This run uses the ASAP7 PDK with modified .lib files. The gates' delay, capacitance and power values were changed, so the results differ from those of the original ASAP7. The other PDK files (.lef, .gds, wire RC) are unchanged.

===== config.mk =====
export PLATFORM = asap7
export DESIGN_NAME = lif_neuron_array
export DESIGN_NICKNAME = d
export VERILOG_FILES = /design/src/rtl/lif_neuron_array.sv
export SDC_FILE = /design/constraint.sdc
export NUM_CORES = 1
export LEC_CHECK = 0
export BUFFER_PORTS_ARGS = -buffer_cell BUFx3_ASAP7_75t_R
export CORE_MARGIN = 1
export CORE_UTILIZATION = 40
export CORNER = WC
export CTS_BUF_LIST = BUFx8_ASAP7_75t_R
export DETAILED_ROUTE_END_ITERATION = 10
export PLACE_DENSITY_LB_ADDON = 0.08
export SYNTH_ARGS = -nofsm -noshare
export SYNTH_HDL_FRONTEND = slang
export SYNTH_SLANG_ARGS = --single-unit
export WC_NLDM_LIB_FILES = /design/modified/asap7sc7p5t_AO_RVT_SS_nldm_211120.lib /design/modified/asap7sc7p5t_INVBUF_RVT_SS_nldm_220122.lib /design/modified/asap7sc7p5t_OA_RVT_SS_nldm_211120.lib /design/modified/asap7sc7p5t_SIMPLE_RVT_SS_nldm_211120.lib /design/modified/asap7sc7p5t_SEQ_RVT_SS_nldm_220123.lib

===== constraint.sdc =====
# times in ps, capacitances in fF
create_clock -name clk -period 700 [get_ports clk]
set_clock_uncertainty 5 [all_clocks]
set_input_delay 105 -clock clk [delete_from_list [all_inputs] [get_ports clk]]
set_output_delay 105 -clock clk [all_outputs]
set_load 1 [all_outputs]

===== src/rtl/lif_neuron_array.sv =====
// lif_neuron_array
// ----------------
// Time-multiplexed array of NUM_NEURONS leaky integrate-and-fire neurons that
// share one update datapath. Membrane potentials and refractory counters live
// in internal register arrays. Each accepted current beat updates the neuron
// at the running index, which then advances and wraps at NUM_NEURONS-1.
//
// Optional feature macro: LIF_STATS_EN. When it is defined, a per-frame spike
// counter is kept and published on spike_count at every frame_done.
//
// Ports
//   clk          in   clock, rising edge
//   rst_n        in   synchronous active-low reset, clears all neuron state
//   cur_valid    in   current beat valid
//   cur_ready    out  array accepts a beat (low only while a spike is held)
//   cur_data     in   input current for the neuron at the current index
//   spike_valid  out  spike event pending
//   spike_ready  in   downstream accepts the spike
//   spike_id     out  index of the spiking neuron
//   frame_done   out  one-cycle pulse after neuron NUM_NEURONS-1 is updated
//   spike_count  out  spikes in the last frame (LIF_STATS_EN only)

module lif_neuron_array #(
    parameter int unsigned NUM_NEURONS = 4,
    parameter int unsigned WIDTH       = 8,
    parameter int unsigned THRESHOLD   = 100,
    parameter int unsigned LEAK_MODE   = 0,
    parameter int unsigned LEAK        = 2,
    parameter int unsigned REF_PERIOD  = 3
) (
    input  logic                               clk,
    input  logic                               rst_n,
    input  logic                               cur_valid,
    output logic                               cur_ready,
    input  logic [WIDTH-1:0]                   cur_data,
    output logic                               spike_valid,
    input  logic                               spike_ready,
    output logic [$clog2(NUM_NEURONS)-1:0]     spike_id,
    output logic                               frame_done
`ifdef LIF_STATS_EN
    ,
    output logic [$clog2(NUM_NEURONS+1)-1:0]   spike_count
`endif
);

    localparam int unsigned IdxW = $clog2(NUM_NEURONS);
    // A zero refractory period still needs a 1-bit counter that never loads.
    localparam int unsigned RefW = (REF_PERIOD > 0) ? $clog2(REF_PERIOD + 1) : 1;

    localparam logic [IdxW-1:0] LastIdx = IdxW'(NUM_NEURONS - 1);
    localparam logic [RefW-1:0] RefLoad = RefW'(REF_PERIOD);

    // Neuron state
    logic [WIDTH-1:0] mem_q [NUM_NEURONS];
    logic [RefW-1:0]  ref_q [NUM_NEURONS];
    logic [IdxW-1:0]  idx_q;

    // Output registers
    logic             spike_valid_q;
    logic [IdxW-1:0]  spike_id_q;
    logic             frame_done_q;

    // Shared datapath
    logic [WIDTH-1:0] v_cur;
    logic [RefW-1:0]  ref_cur;
    logic [WIDTH:0]   sum_w;
    logic [WIDTH-1:0] s_val;
    logic [WIDTH-1:0] l_val;
    logic [WIDTH-1:0] mem_nxt;
    logic [RefW-1:0]  ref_nxt;
    logic             refractory;
    logic             fire;
    logic             handshake;
    logic             last;

    // Stalls only while a spike is held and not being taken this cycle.
    assign cur_ready = !(spike_valid_q && !spike_ready);
    assign handshake = cur_valid && cur_ready;
    assign last      = (idx_q == LastIdx);

    always_comb begin
        v_cur   = mem_q[idx_q];
        ref_cur = ref_q[idx_q];

        // Integrate one bit wider, then saturate at all-ones.
        sum_w = {1'b0, v_cur} + {1'b0, cur_data};
        s_val = sum_w[WIDTH] ? '1 : sum_w[WIDTH-1:0];

        if (LEAK_MODE == 0) begin
            l_val = (32'(s_val) > LEAK) ? (s_val - WIDTH'(LEAK)) : '0;
        end else begin
            l_val = s_val - (s_val >> LEAK);
        end

        refractory = (ref_cur != '0);
        fire       = !refractory && (32'(l_val) >= THRESHOLD);

        mem_nxt = l_val;
        ref_nxt = ref_cur;
        if (refractory) begin
            // Input is discarded while refractory; membrane stays clamped at 0.
            mem_nxt = '0;
            ref_nxt = ref_cur - RefW'(1);
        end else if (fire) begin
            mem_nxt = '0;
            ref_nxt = RefLoad;
        end
    end

    always_ff @(posedge clk) begin
        if (!rst_n) begin
            for (int i = 0; i < int'(NUM_NEURONS); i++) begin
                mem_q[i] <= '0;
                ref_q[i] <= '0;
            end
            idx_q <= '0;
        end else if (handshake) begin
            mem_q[idx_q] <= mem_nxt;
            ref_q[idx_q] <= ref_nxt;
            idx_q        <= last ? '0 : idx_q + IdxW'(1);
        end
    end

    // A new spike always wins; a held spike is only dropped once accepted.
    // A new spike can only occur when cur_ready is high, i.e. the old one is
    // either absent or being taken this very cycle, so nothing is lost.
    always_ff @(posedge clk) begin
        if (!rst_n) begin
            spike_valid_q <= 1'b0;
            spike_id_q    <= '0;
            frame_done_q  <= 1'b0;
        end else begin
            frame_done_q <= handshake && last;
            if (handshake && fire) begin
                spike_valid_q <= 1'b1;
                spike_id_q    <= idx_q;
            end else if (spike_ready) begin
                spike_valid_q <= 1'b0;
            end
        end
    end

    assign spike_valid = spike_valid_q;
    assign spike_id    = spike_id_q;
    assign frame_done  = frame_done_q;

`ifdef LIF_STATS_EN
    localparam int unsigned CntW = $clog2(NUM_NEURONS + 1);

    logic [CntW-1:0] frame_cnt_q;
    logic [CntW-1:0] spike_count_q;

    // The last neuron's own spike is folded into the published total.
    always_ff @(posedge clk) begin
        if (!rst_n) begin
            frame_cnt_q   <= '0;
            spike_count_q <= '0;
        end else if (handshake) begin
            if (last) begin
                spike_count_q <= frame_cnt_q + CntW'(fire);
                frame_cnt_q   <= '0;
            end else if (fire) begin
                frame_cnt_q <= frame_cnt_q + CntW'(1);
            end
        end
    end

    assign spike_count = spike_count_q;
`endif

endmodule


===== asap7_excerpts/config.mk =====
# From asap7/config.mk (excerpt)
# A value set with ?= is a default, which the design's own settings replace.
export DONT_USE_CELLS          = *x1p*_ASAP7* *xp*_ASAP7*
export DONT_USE_CELLS          += SDF* ICG*
export IO_PLACER_H             ?= M4
export IO_PLACER_V             ?= M5
export MIN_ROUTING_LAYER       ?= M2
export MIN_CLK_ROUTING_LAYER   ?= M4
export MAX_ROUTING_LAYER       ?= M7

===== asap7_excerpts/tech.lef =====
# From asap7/lef/asap7_tech_1x_201209.lef (excerpt)
LAYER M1
  TYPE ROUTING ;
  DIRECTION VERTICAL ;
  PITCH 0.036 ;
  WIDTH 0.018 ;
END M1
LAYER M2
  TYPE ROUTING ;
  DIRECTION HORIZONTAL ;
  WIDTH 0.018 ;
  PITCH 0.045 0.036 ;
END M2
LAYER M3
  TYPE ROUTING ;
  DIRECTION VERTICAL ;
  PITCH 0.036 ;
  WIDTH 0.018 ;
END M3
LAYER M4
  TYPE ROUTING ;
  DIRECTION HORIZONTAL ;
  PITCH 0.048 ;
  WIDTH 0.024 ;
END M4
LAYER M5
  TYPE ROUTING ;
  DIRECTION VERTICAL ;
  PITCH 0.048 ;
  WIDTH 0.024 ;
END M5
LAYER M6
  TYPE ROUTING ;
  DIRECTION HORIZONTAL ;
  PITCH 0.064 ;
  WIDTH 0.032 ;
END M6
LAYER M7
  TYPE ROUTING ;
  DIRECTION VERTICAL ;
  PITCH 0.064 ;
  WIDTH 0.032 ;
  TYPE ROUTING ;
  DIRECTION VERTICAL ;
END M7
# From asap7/lef/asap7sc7p5t_28_R_1x_220121a.lef (excerpt)
SITE asap7sc7p5t
  CLASS CORE ;
  SIZE 0.054 BY 0.270 ;
END asap7sc7p5t

===== asap7_excerpts/setRC.tcl =====
# From asap7/setRC.tcl (excerpt)
# Resistance in kohm and capacitance in fF, per um of wire. Final timing uses extracted values instead.
set_layer_rc -layer M2 -resistance 4.62311E-02 -capacitance 1.84542E-01
set_layer_rc -layer M3 -resistance 3.63251E-02 -capacitance 1.53955E-01
set_layer_rc -layer M4 -resistance 2.03083E-02 -capacitance 1.89434E-01
set_layer_rc -layer M5 -resistance 1.93005E-02 -capacitance 1.71593E-01
set_layer_rc -layer M6 -resistance 1.18619E-02 -capacitance 1.76146E-01
set_layer_rc -layer M7 -resistance 1.25311E-02 -capacitance 1.47030E-01
set_wire_rc -signal -resistance 3.23151E-02 -capacitance 1.73323E-01
set_wire_rc -clock -resistance 5.13971E-02 -capacitance 1.44549E-01

===== asap7_excerpts/modified/cells.lib =====
/* Modified .lib (not the original ASAP7 values) */
/* Excerpt of the modified library that the flow read. It holds, for a selection of cell families,
   the type with the most instances after synthesis. It also covers part of the worst setup path
   after layout. Delay tables are given for some arcs of that path, cut to the rows and columns near
   its slews and loads. Where several tables fit an arc's edges, the slowest sets its delay; tables
   that set no delay on this path are left out. The other tables are samples, cut to their first
   index points. All files have the units and conditions of the first. Everything else is left out.
   */
/* /design/modified/asap7sc7p5t_AO_RVT_SS_nldm_211120.lib (modified) */
library (asap7sc7p5t_AO_RVT_SS_nldm_211120) {
  delay_model : table_lookup;
  capacitive_load_unit (1,ff);
  leakage_power_unit : "1pW";
  time_unit : "1ps";
  voltage_unit : "1V";
  nom_voltage : 0.63;
  lu_table_template (delay_template_7x7_x1) {
    variable_1 : input_net_transition;
    variable_2 : total_output_net_capacitance;
  }
  cell (AO21x1_ASAP7_75t_R) {
    area : 0.08748;
    leakage_power () {
      value : 765.874;
    }
    pin (Y) {
      direction : output;
      function : "(A1 * A2) + (B)";
    }
    pin (A1) {
      direction : input;
      capacitance : 0.555666;
    }
    pin (A2) {
      direction : input;
      capacitance : 0.570512;
    }
    pin (B) {
      direction : input;
      capacitance : 0.571472;
    }
  }
  cell (AO32x1_ASAP7_75t_R) {
    area : 0.11664;
    pin (Y) {
      direction : output;
      function : "(A1 * A2 * A3) + (B1 * B2)";
      timing () {
        related_pin : "A1";
        timing_sense : positive_unate;
        timing_type : combinational;
        when : "(A2 * A3 * B1 * !B2)";
        cell_fall (delay_template_7x7_x1) {
          index_1 ("20, 40, 80");
          index_2 ("0.72, 1.44, 2.88");
          values ( \
            "36.0403, 40.2968, 47.3556", \
            "39.8763, 44.1285, 51.1771", \
            "46.6936, 51.1039, 58.3341" \
          );
        }
      }
    }
    pin (A1) {
      direction : input;
      capacitance : 0.504336;
    }
    pin (A2) {
      direction : input;
      capacitance : 0.413482;
    }
    pin (A3) {
      direction : input;
      capacitance : 0.465646;
    }
    pin (B1) {
      direction : input;
      capacitance : 0.448623;
    }
    pin (B2) {
      direction : input;
      capacitance : 0.402942;
    }
  }
}
/* /design/modified/asap7sc7p5t_INVBUF_RVT_SS_nldm_220122.lib (modified) */
library (asap7sc7p5t_INVBUF_RVT_SS_nldm_211120) {
  lu_table_template (delay_template_7x7_x1) {
    variable_1 : input_net_transition;
    variable_2 : total_output_net_capacitance;
  }
  cell (BUFx2_ASAP7_75t_R) {
    area : 0.0729;
    leakage_power () {
      value : 1037.25;
    }
    pin (Y) {
      direction : output;
      function : "A";
    }
    pin (A) {
      direction : input;
      capacitance : 0.55715;
    }
  }
  cell (BUFx6f_ASAP7_75t_R) {
    area : 0.1458;
    pin (Y) {
      direction : output;
      function : "A";
      timing () {
        related_pin : "A";
        timing_sense : positive_unate;
        timing_type : combinational;
        cell_fall (delay_template_7x7_x1) {
          index_1 ("20, 40");
          index_2 ("23.04, 46.08");
          values ( \
            "43.05, 60.1933", \
            "49.2045, 66.3438" \
          );
        }
      }
    }
    pin (A) {
      direction : input;
      capacitance : 1.23116;
    }
  }
  cell (INVx1_ASAP7_75t_R) {
    area : 0.04374;
    leakage_power () {
      value : 480.867;
    }
    pin (Y) {
      direction : output;
      function : "!A";
      timing () {
        related_pin : "A";
        timing_sense : negative_unate;
        timing_type : combinational;
        cell_rise (delay_template_7x7_x1) {
          index_1 ("5, 10, 20");
          index_2 ("0.72, 1.44, 2.88");
          values ( \
            "9.93603, 14.6233, 23.8787", \
            "11.7055, 16.4251, 25.6911", \
            "15.21, 20.0288, 29.3156" \
          );
        }
      }
    }
    pin (A) {
      direction : input;
      capacitance : 0.64243;
    }
  }
}
/* /design/modified/asap7sc7p5t_OA_RVT_SS_nldm_211120.lib (modified) */
library (asap7sc7p5t_OA_RVT_SS_nldm_211120) {
  lu_table_template (delay_template_7x7_x1) {
    variable_1 : input_net_transition;
    variable_2 : total_output_net_capacitance;
  }
  cell (OA211x2_ASAP7_75t_R) {
    area : 0.11664;
    leakage_power () {
      value : 875.441;
    }
    pin (Y) {
      direction : output;
      function : "(A1 * B * C) + (A2 * B * C)";
      timing () {
        related_pin : "B";
        timing_sense : positive_unate;
        timing_type : combinational;
        when : "(A1 * A2 * C)";
        cell_fall (delay_template_7x7_x1) {
          index_1 ("10, 20");
          index_2 ("1.44, 2.88");
          values ( \
            "32.0777, 35.7506", \
            "33.9672, 37.6386" \
          );
        }
      }
    }
    pin (A1) {
      direction : input;
      capacitance : 0.493245;
    }
    pin (A2) {
      direction : input;
      capacitance : 0.524729;
    }
    pin (B) {
      direction : input;
      capacitance : 0.397787;
    }
    pin (C) {
      direction : input;
      capacitance : 0.40892;
    }
  }
}
/* /design/modified/asap7sc7p5t_SIMPLE_RVT_SS_nldm_211120.lib (modified) */
library (asap7sc7p5t_SIMPLE_RVT_SS_nldm_211120) {
  lu_table_template (delay_template_7x7_x1) {
    variable_1 : input_net_transition;
    variable_2 : total_output_net_capacitance;
  }
  power_lut_template (power_template_7x7_x1) {
    variable_1 : input_transition_time;
    variable_2 : total_output_net_capacitance;
  }
  cell (AND3x1_ASAP7_75t_R) {
    area : 0.08748;
    leakage_power () {
      value : 1206.24;
    }
    pin (Y) {
      direction : output;
      function : "(A * B * C)";
      internal_power () {
        related_pin : "C";
        rise_power (power_template_7x7_x1) {
          index_1 ("5, 10");
          index_2 ("0.72, 1.44");
          values ( \
            "0.0654245, 0.0678557", \
            "0.0638632, 0.0662403" \
          );
        }
      }
    }
    pin (A) {
      direction : input;
      capacitance : 0.685835;
    }
    pin (B) {
      direction : input;
      capacitance : 0.638916;
    }
    pin (C) {
      direction : input;
      capacitance : 0.637929;
    }
  }
  cell (AND5x1_ASAP7_75t_R) {
    area : 0.11664;
    pin (Y) {
      direction : output;
      function : "(A * B * C * D * E)";
      timing () {
        related_pin : "E";
        timing_sense : positive_unate;
        timing_type : combinational;
        cell_rise (delay_template_7x7_x1) {
          index_1 ("10, 20, 40, 80");
          index_2 ("5.76, 11.52");
          values ( \
            "83.6061, 117.596", \
            "85.3744, 119.381", \
            "88.3022, 122.317", \
            "93.2175, 127.243" \
          );
        }
      }
    }
    pin (A) {
      direction : input;
      capacitance : 0.60128;
    }
    pin (B) {
      direction : input;
      capacitance : 0.541358;
    }
    pin (C) {
      direction : input;
      capacitance : 0.539702;
    }
    pin (D) {
      direction : input;
      capacitance : 0.539343;
    }
    pin (E) {
      direction : input;
      capacitance : 0.586867;
    }
  }
  cell (MAJx2_ASAP7_75t_R) {
    area : 0.13122;
    leakage_power () {
      value : 1156.98;
    }
    pin (Y) {
      direction : output;
      function : "(A * B) + (A * C) + (B * C)";
      timing () {
        related_pin : "A";
        timing_sense : positive_unate;
        timing_type : combinational;
        cell_rise (delay_template_7x7_x1) {
          index_1 ("5, 10");
          index_2 ("1.44, 2.88, 5.76");
          values ( \
            "30.4416, 36.0955, 45.8865", \
            "31.906, 37.5442, 47.347" \
          );
        }
      }
    }
    pin (A) {
      direction : input;
      capacitance : 0.817144;
    }
    pin (B) {
      direction : input;
      capacitance : 1.53796;
    }
    pin (C) {
      direction : input;
      capacitance : 1.29745;
    }
  }
  cell (NAND2x1_ASAP7_75t_R) {
    area : 0.08748;
    leakage_power () {
      value : 734.328;
    }
    pin (Y) {
      direction : output;
      function : "(!A) + (!B)";
      timing () {
        related_pin : "B";
        timing_sense : negative_unate;
        timing_type : combinational;
        cell_fall (delay_template_7x7_x1) {
          index_1 ("80, 160");
          index_2 ("0.72, 1.44, 2.88");
          values ( \
            "14.2114, 18.5654, 25.4749", \
            "17.8749, 23.96, 33.4493" \
          );
        }
      }
      internal_power () {
        related_pin : "B";
        rise_power (power_template_7x7_x1) {
          index_1 ("5, 10, 20");
          index_2 ("0.72, 1.44");
          values ( \
            "0.136254, 0.140516", \
            "0.130658, 0.135994", \
            "0.126313, 0.129191" \
          );
        }
      }
    }
    pin (A) {
      direction : input;
      capacitance : 0.971144;
    }
    pin (B) {
      direction : input;
      capacitance : 0.970666;
    }
  }
  cell (NOR2x1_ASAP7_75t_R) {
    area : 0.08748;
    leakage_power () {
      value : 622.164;
    }
    pin (Y) {
      direction : output;
      function : "(!A * !B)";
      timing () {
        related_pin : "A";
        timing_sense : negative_unate;
        timing_type : combinational;
        cell_rise (delay_template_7x7_x1) {
          index_1 ("5, 10, 20");
          index_2 ("0.72, 1.44");
          values ( \
            "10.7374, 14.318", \
            "11.9941, 15.6013", \
            "14.1697, 17.8038" \
          );
        }
      }
    }
    pin (A) {
      direction : input;
      capacitance : 0.959009;
    }
    pin (B) {
      direction : input;
      capacitance : 0.974767;
    }
  }
  cell (OR2x2_ASAP7_75t_R) {
    area : 0.08748;
    leakage_power () {
      value : 1049.92;
    }
    pin (Y) {
      direction : output;
      function : "(A) + (B)";
    }
    pin (A) {
      direction : input;
      capacitance : 0.458843;
    }
    pin (B) {
      direction : input;
      capacitance : 0.472216;
    }
  }
  cell (OR3x2_ASAP7_75t_R) {
    area : 0.10206;
    pin (Y) {
      direction : output;
      function : "(A) + (B) + (C)";
      timing () {
        related_pin : "C";
        timing_sense : positive_unate;
        timing_type : combinational;
        cell_fall (delay_template_7x7_x1) {
          index_1 ("10, 20, 40");
          index_2 ("1.44, 2.88, 5.76, 11.52");
          values ( \
            "58.206, 64.967, 75.5902, 93.1666", \
            "60.2784, 67.0007, 77.6853, 95.2411", \
            "64.0943, 70.8358, 81.493, 99.0682" \
          );
        }
      }
    }
    pin (A) {
      direction : input;
      capacitance : 0.533248;
    }
    pin (B) {
      direction : input;
      capacitance : 0.493497;
    }
    pin (C) {
      direction : input;
      capacitance : 0.522147;
    }
  }
  cell (XNOR2x2_ASAP7_75t_R) {
    area : 0.16038;
    leakage_power () {
      value : 1311.98;
    }
    pin (Y) {
      direction : output;
      function : "(A * B) + (!A * !B)";
      timing () {
        related_pin : "A";
        timing_sense : positive_unate;
        timing_type : combinational;
        when : "B";
        cell_rise (delay_template_7x7_x1) {
          index_1 ("5, 10, 20");
          index_2 ("1.44, 2.88");
          values ( \
            "19.3355, 22.9039", \
            "20.138, 23.7076", \
            "21.7195, 25.2826" \
          );
        }
      }
    }
    pin (A) {
      direction : input;
      capacitance : 1.10969;
    }
    pin (B) {
      direction : input;
      capacitance : 1.05631;
    }
  }
}
/* /design/modified/asap7sc7p5t_SEQ_RVT_SS_nldm_220123.lib (modified) */
library (asap7sc7p5t_SEQ_RVT_SS_nldm_220123) {
  lu_table_template (delay_template_7x7) {
    variable_1 : input_net_transition;
    variable_2 : total_output_net_capacitance;
  }
  power_lut_template (passive_power_template_7x1) {
    variable_1 : input_transition_time;
  }
  cell (DFFHQNx1_ASAP7_75t_R) {
    area : 0.2916;
    leakage_power () {
      value : 1290.78;
    }
    pin (QN) {
      direction : output;
      function : "IQN";
    }
    pin (CLK) {
      direction : input;
      capacitance : 0.589562;
      internal_power () {
        when : "(!D * !QN)";
        fall_power (passive_power_template_7x1) {
          index_1 ("5, 10, 20");
          values ( \
            "0.383607, 0.381819, 0.378337" \
          );
        }
      }
    }
    pin (D) {
      direction : input;
      capacitance : 0.692638;
    }
    ff (IQN,IQNN) {
      clocked_on : "CLK";
      next_state : "!D";
    }
  }
  cell (DFFHQNx2_ASAP7_75t_R) {
    area : 0.30618;
    pin (QN) {
      direction : output;
      function : "IQN";
      timing () {
        related_pin : "CLK";
        timing_sense : non_unate;
        timing_type : rising_edge;
        cell_rise (delay_template_7x7) {
          index_1 ("20, 40, 80");
          index_2 ("5.76, 11.52");
          values ( \
            "95.3021, 115.47", \
            "101.354, 121.516", \
            "110.639, 130.805" \
          );
        }
      }
    }
    pin (CLK) {
      direction : input;
      capacitance : 0.591584;
    }
    pin (D) {
      direction : input;
      capacitance : 0.693106;
    }
    ff (IQN,IQNN) {
      clocked_on : "CLK";
      next_state : "!D";
    }
  }
}

(results with the modified .lib)
==> After elaboration in Yosys (flattened, before gate mapping) <==
Memory sizes are Yosys's and may differ from the RTL's. A register that Yosys moved wholly into a read port is not among the register bits.
Index checks and enable logic that the tools add are counted.
{ "word_totals": {"mem_bits_rw": 40, "out_inout_bits": 5, "word_cells": 48, "register_bits": 6, "memories": 2} }
{ "classes": {"n_eq_ne": 1, "add_sub_neg": 4, "reduce_logical": 12, "magnitude_cmp": 2, "mux": 23} }
{ "mem_list": {"columns": ["memory", "depth", "word_bits", "read_ports", "rd_clocked_by_memory_dff", "wr", "line", "text"], "rows": [
  ["mem_q", 4, 8, 1, 1, 4, "54", "logic [WIDTH-1:0] mem_q [NUM_NEURONS];"],
  ["ref_q", 4, 2, 1, 1, 4, "55", "logic [RefW-1:0] ref_q [NUM_NEURONS];"]
]} }
{ "ops": {"columns": ["operator", "n"], "rows": [
  ["8-bit two-way mux", 5],
  ["2-bit two-way mux", 10],
  ["8-bit by 8-bit adder with 9-bit output", 1],
  ["8-bit by 7-bit >= comparator with 1-bit output, second input constant", 1],
  ["8-bit by 2-bit > comparator with 1-bit output, second input constant", 1],
  ["1-bit two-way mux", 8],
  ["8-bit OR reduction", 1],
  ["8-bit by 2-bit subtractor with 8-bit output, second input constant", 1],
  ["1-bit logical AND", 5],
  ["2-bit nonzero test", 2],
  ["1-bit logical NOT", 3],
  ["2-bit by 1-bit adder with 2-bit output, second input constant", 1],
  ["2-bit == test, second input constant", 1],
  ["2-bit OR reduction", 1],
  ["2-bit by 1-bit subtractor with 2-bit output, second input constant", 1]
]} }

==> Longest topological paths before layout <==
{ "depth": {"word_depth": 9, "ltp_mapped": 17, "ltp_nobuf": 14} }

==> Least setup slack after synthesis <==
No wires, ideal clock.
{ "synth_path": {"kind": "reg-to-reg", "start": "register (tool-made name)", "end": "memory mem_q[2][2]", "n_path_buf": 4, "arrival_ps": 671.8, "stages_incl_launch_ff": 18, "setup_slack_ps": -1.9, "setup_time_ps": 25.0, "t_required_ps": 670.0, "cell_sequence": "DFFHQNx1 -> BUFx6f -> BUFx12f -> BUFx3 -> OA211x2 -> OA21x2 -> FAx1 -> INVx1 -> AND2x2 -> AOI221x1 -> OA31x2 -> OR3x1 -> AOI21x1 -> AND3x4 -> AO211x2 -> AOI211x1 -> BUFx6f -> AO31x2"} }
{ "synth_rtl": {"columns": ["item", "line"], "rows": [
  ["to (decl)", "54"]
]} }

==> Use of the excerpt's cells after synthesis <==
{ "synth_cells_by_type": {"columns": ["cell", "n", "area_um2"], "rows": [
  ["DFFHQNx1", 44, 12.830],
  ["INVx1", 44, 1.925],
  ["AND3x1", 29, 2.537],
  ["NAND2x1", 29, 2.537],
  ["AO21x1", 23, 2.012],
  ["OA211x2", 19, 2.216],
  ["NOR2x1", 19, 1.662],
  ["OR2x2", 10, 0.875],
  ["XNOR2x2", 9, 1.443],
  ["BUFx2", 9, 0.656],
  ["AO32x1", 8, 0.933],
  ["BUFx6f", 3, 0.437],
  ["MAJx2", 2, 0.262],
  ["AND5x1", 2, 0.233],
  ["OR3x2", 1, 0.102],
  ["types not in the excerpt (22)", 87, 11.635],
  ["all cells", 338, 42.297]
]} }

==> Worst setup path after layout, arc by arc <==
Extracted parasitics: loads include the wires, and delays are computed at the effective capacitance, not at the whole load.
{ "layout_path_start": {"kind": "reg-to-reg", "launch_clock_arrival_ps": 62.6} }
{ "layout_arcs": {"columns": ["cell", "arc", "edge_in_out", "input_wire_delay_ps", "input_transition_ps", "fanout", "load_fF", "arc_delay_ps"], "rows": [
  ["DFFHQNx2", "CLK to QN", "rise to rise", 0.0, 25.1, 12, 9.43, 109.4],
  ["BUFx2", "A to Y", "rise to rise", 0.7, 83.3, 14, 11.50, 72.4],
  ["NAND2x1", "B to Y", "rise to fall", 2.4, 82.3, 1, 0.49, 12.9],
  ["OA211x2", "B to Y", "fall to fall", 0.0, 14.9, 3, 2.24, 35.0],
  ["OR3x2", "C to Y", "fall to fall", 0.2, 16.9, 7, 4.92, 73.7],
  ["AND5x1", "C to Y", "fall to fall", 0.6, 44.9, 3, 2.38, 48.1],
  ["OR3x1", "B to Y", "fall to fall", 0.2, 28.0, 1, 1.18, 53.4],
  ["AOI21x1", "A1 to Y", "fall to rise", 0.1, 24.6, 4, 3.96, 32.9],
  ["AND4x1", "A to Y", "rise to rise", 0.3, 55.5, 1, 0.66, 46.4],
  ["AND5x1", "E to Y", "rise to rise", 0.1, 20.1, 1, 1.00, 57.3],
  ["AOI211x1", "B to Y", "rise to fall", 0.1, 26.7, 1, 1.43, 18.4],
  ["BUFx6f", "A to Y", "fall to fall", 0.1, 35.1, 28, 25.21, 46.9],
  ["AO32x1", "A1 to Y", "fall to fall", 4.1, 50.2, 1, 0.80, 42.1]
]} }
{ "layout_capture": {"arrival_ps": 720.6, "t_required_ps": 753.9, "setup_slack_ps": 33.3} }

(results with the modified .lib)
==> impl_metrics.tcl <==
set metrics [dict create \
    cap_violations 0 \
    drt_iter0_drc 23 \
    cts_resized 0 \
    num_vias 2939 \
    hpwl_um 611.2 \
    firstDrtPassIters 3 \
    fin_tns_setup_ps 0 \
    ctsHoldBuffers 0 \
    drcViolationCount 0 \
    die_area_um2 150.9 \
    worstMarginPinSlew_ps 176.6 \
    setup_viol 0 \
    cts_htree_levels 2 \
    io_pins 17 \
    crit_type "register to register" \
    nets 365 \
    synth_seq_cells 44 \
    synth_area_leaders "DFFHQNx1 30%, AND3x1 6.0%, NAND2x1 6.0%, OA211x2 5.2%, AO31x2 5.0%" \
    core_area_um2 102.0 \
    io_buffers 16 \
    clockBufferDepth 2 \
    critical_path.most_common_cell "AND5x1" \
    postCtsSetupRepairBufs 0 \
    crit_chain "BUFx2, NAND2x1, OA211x2, OR3x2, AND5x1, OR3x1, AOI21x1, AND4x1, AND5x1, AOI211x1, BUFx6f, AO32x1" \
    gp_congestion 0.5174 \
    drt_wl_total_um 850 \
    irDropWorstVdd_uv 1195 \
    antenna_left 0 \
    max_stage_delay_ps 109 \
    syn_inst 338 \
    clk_pin_slew_ps 25 \
    leakage_uw 0.2941 \
    synth_top_area_share_pct 30.33 \
    worstSetupStartpointType "register" \
    dieHeight_um 12.28 \
    viasPerCell 6.883 \
    grt_max_degree 29 \
    min_path_type "register to register" \
    crit_path_top_delay_cell "DFFHQNx2" \
    grt_pass1_vias 2668 \
    p_int_uw 105.4 \
    combPwrFrac_pct 36.6 \
    fin_area_um2 45.87 \
    fillers 563 \
    multi_input_area_um2 25.95 \
    finalPower_uw 165.0 \
    cts_root_buf "BUFx8" \
    yosys.area.top_type "DFFHQNx1" \
    powerDensity_nw_per_um2 3598 \
    dpl_cell_area_um2 44.85 \
    cts_sinks 44 \
    grt_pass1_wl_mm 1.364 \
    power.net_switching_uw 59.37 \
    cp_max_fo 28 \
    synth-main-ff-cell "DFFHQNx1" \
    placementRows 37 \
    antenna_cells 0 \
    clock_latency_ps 64 \
    max_clock_freq_mhz 1500 \
    rsz0062_at_grt "no" \
    pwr-share-seq_pct 34.6 \
    relSlewSlack_pct 44.83 \
    end_kind "register" \
    min_period_ps 666.7 \
    slew_violations 0 \
    avgSynthCellArea_um2 0.1251 \
    synth_area_um2 42.30 \
    ys_types 37 \
    status "finished, final reports clean" \
    crit_required_ps 754 \
    synth.top_cells.by_count "44 x DFFHQNx1, 44 x INVx1, 29 x AND3x1, 29 x NAND2x1, 23 x AO21x1" \
    seq_area_frac_synth_pct 30.33 \
    synth_nets 351 \
    clkPwrFrac_pct 28.7 \
    numCtsBuffers 5 \
    drive_above_1_share_pct 33.43 \
    cts_tree "built" \
    final_hold_viol_count 0 \
    ff_latch_area_um2 12.85 \
    fin_crit_sh_pct 95.24 \
    postSynth.asyncResetShare_pct 0 \
    syn_to_final_growth_pct 8.444 \
    ys_warn_count 1 \
    routedWlPerCell_um 1.991 \
    arrival_ps 721 \
    track_usage_pct 7.109 \
    overflow 0 \
    die_w_um 12.28 \
    swShare_pct 35.97 \
    start_util_pct 41.48 \
]
## critical path: cells and delay by family (launching register included)
| family | cells | cell delay, ps |
|---|---|---|
| AO/OA/AOI/OAI | 4 | 128 |
| buffers and inverters | 2 | 119 |
| flip-flops | 1 | 109 |
| AND/OR/NAND/NOR | 6 | 292 |
## state kept, by name, indices dropped and copies added, names as in the netlist, named ones only
register and cells:
mem_q 28, ref_q 8, idx_q 2, spike_id 2
frame_done 1, spike_valid 1
## placed cells by master (no fill, tap or decap), drive strengths merged
cell type | netlist | layout
AND2 | 17 | 17
AND3 | 30 | 30
AND4 | 5 | 5
AND5 | 2 | 2
AO21 | 24 | 24
AO211 | 3 | 3
AO221 | 1 | 1
AO31 | 9 | 9
AO32 | 8 | 8
AOI21 | 5 | 5
AOI211 | 2 | 2
AOI22 | 1 | 1
AOI221 | 3 | 3
BUF | 15 | 27
DFFHQN | 44 | 44
FA | 1 | 1
INV | 45 | 48
MAJ | 2 | 2
NAND2 | 29 | 29
NOR2 | 19 | 19
NOR3 | 2 | 2
OA21 | 12 | 12
OA211 | 19 | 19
OA221 | 1 | 1
OA31 | 3 | 3
OAI21 | 5 | 5
OR2 | 10 | 10
OR3 | 11 | 11
OR4 | 1 | 1
XNOR2 | 9 | 9
## cell type report
class	count	area share, %
inverters	45	4.323
clock inverters	3	0.3179
well taps	74	4.704
repair buffers	22	4.164
clock buffers	5	1.907
multi-input cells	234	56.58
flip-flops and latches	44	28.00
## path summary, 6_finish.rpt
kind                    start           to  slack, ps  cells after the start
setup / recovery     register  mem_q[1][4]         33                     12
hold / removal    spike_id[0]  spike_id[0]         71                      1
setup reg to reg     register  mem_q[1][4]         33                     12
hold reg to reg   spike_id[0]  spike_id[0]         71                      1
## routing by layer
metal | wire, µm | global-route usage (%) | up-vias
M1 | - | - | 1201
M2 | 380 | 17.10 | 1652
M3 | 417 | 14.17 | 77
M4 | 40 | 1.755 | 9
M5 | 12 | 1.512 | 0
M6 | 0 | 0 | 0
M7 | 0 | 0 | -
## through the flow
step | util (%) | worst slack, ps | cells | hold WS [ps]
after floorplan | - | 0.2047 | 338 | 67.65
after global placement | 43.99 | 42.07 | 419 | 70.29
after detailed placement | 43.99 | 36.88 | 419 | 70.06
after CTS | 44.99 | 33.64 | 427 | 72.36
after global routing | 44.99 | 9.755 | 427 | 77.11
final | 44.99 | 33.31 | 427 | 71.04
## kinds of logic (layout without fill, tap and decap cells)
group           after synthesis  count (layout)  share of synthesized area (%)
compound gates               96              96                          29.78
buf+inv                      60              75                          8.307
fa+ha+maj                     3               3                          1.103
flops                        44              44                          30.33
xor+xnor                      9               9                          3.413
simple gates                126             126                          27.06
## power by group through the flow
stage | Sequential, µW | Combinational [µW] | Clock, µW
after global placement | 58.9 | 60.6 | 0
after CTS | 57.2 | 60.8 | 48.0
after floorplan | 58.4 | 52.9 | 0
final | 57.2 | 60.4 | 47.4
after global routing | 57.3 | 63.7 | 50.1
after detailed placement | 58.9 | 60.5 | 0
Power figures use the tool's default switching activity.
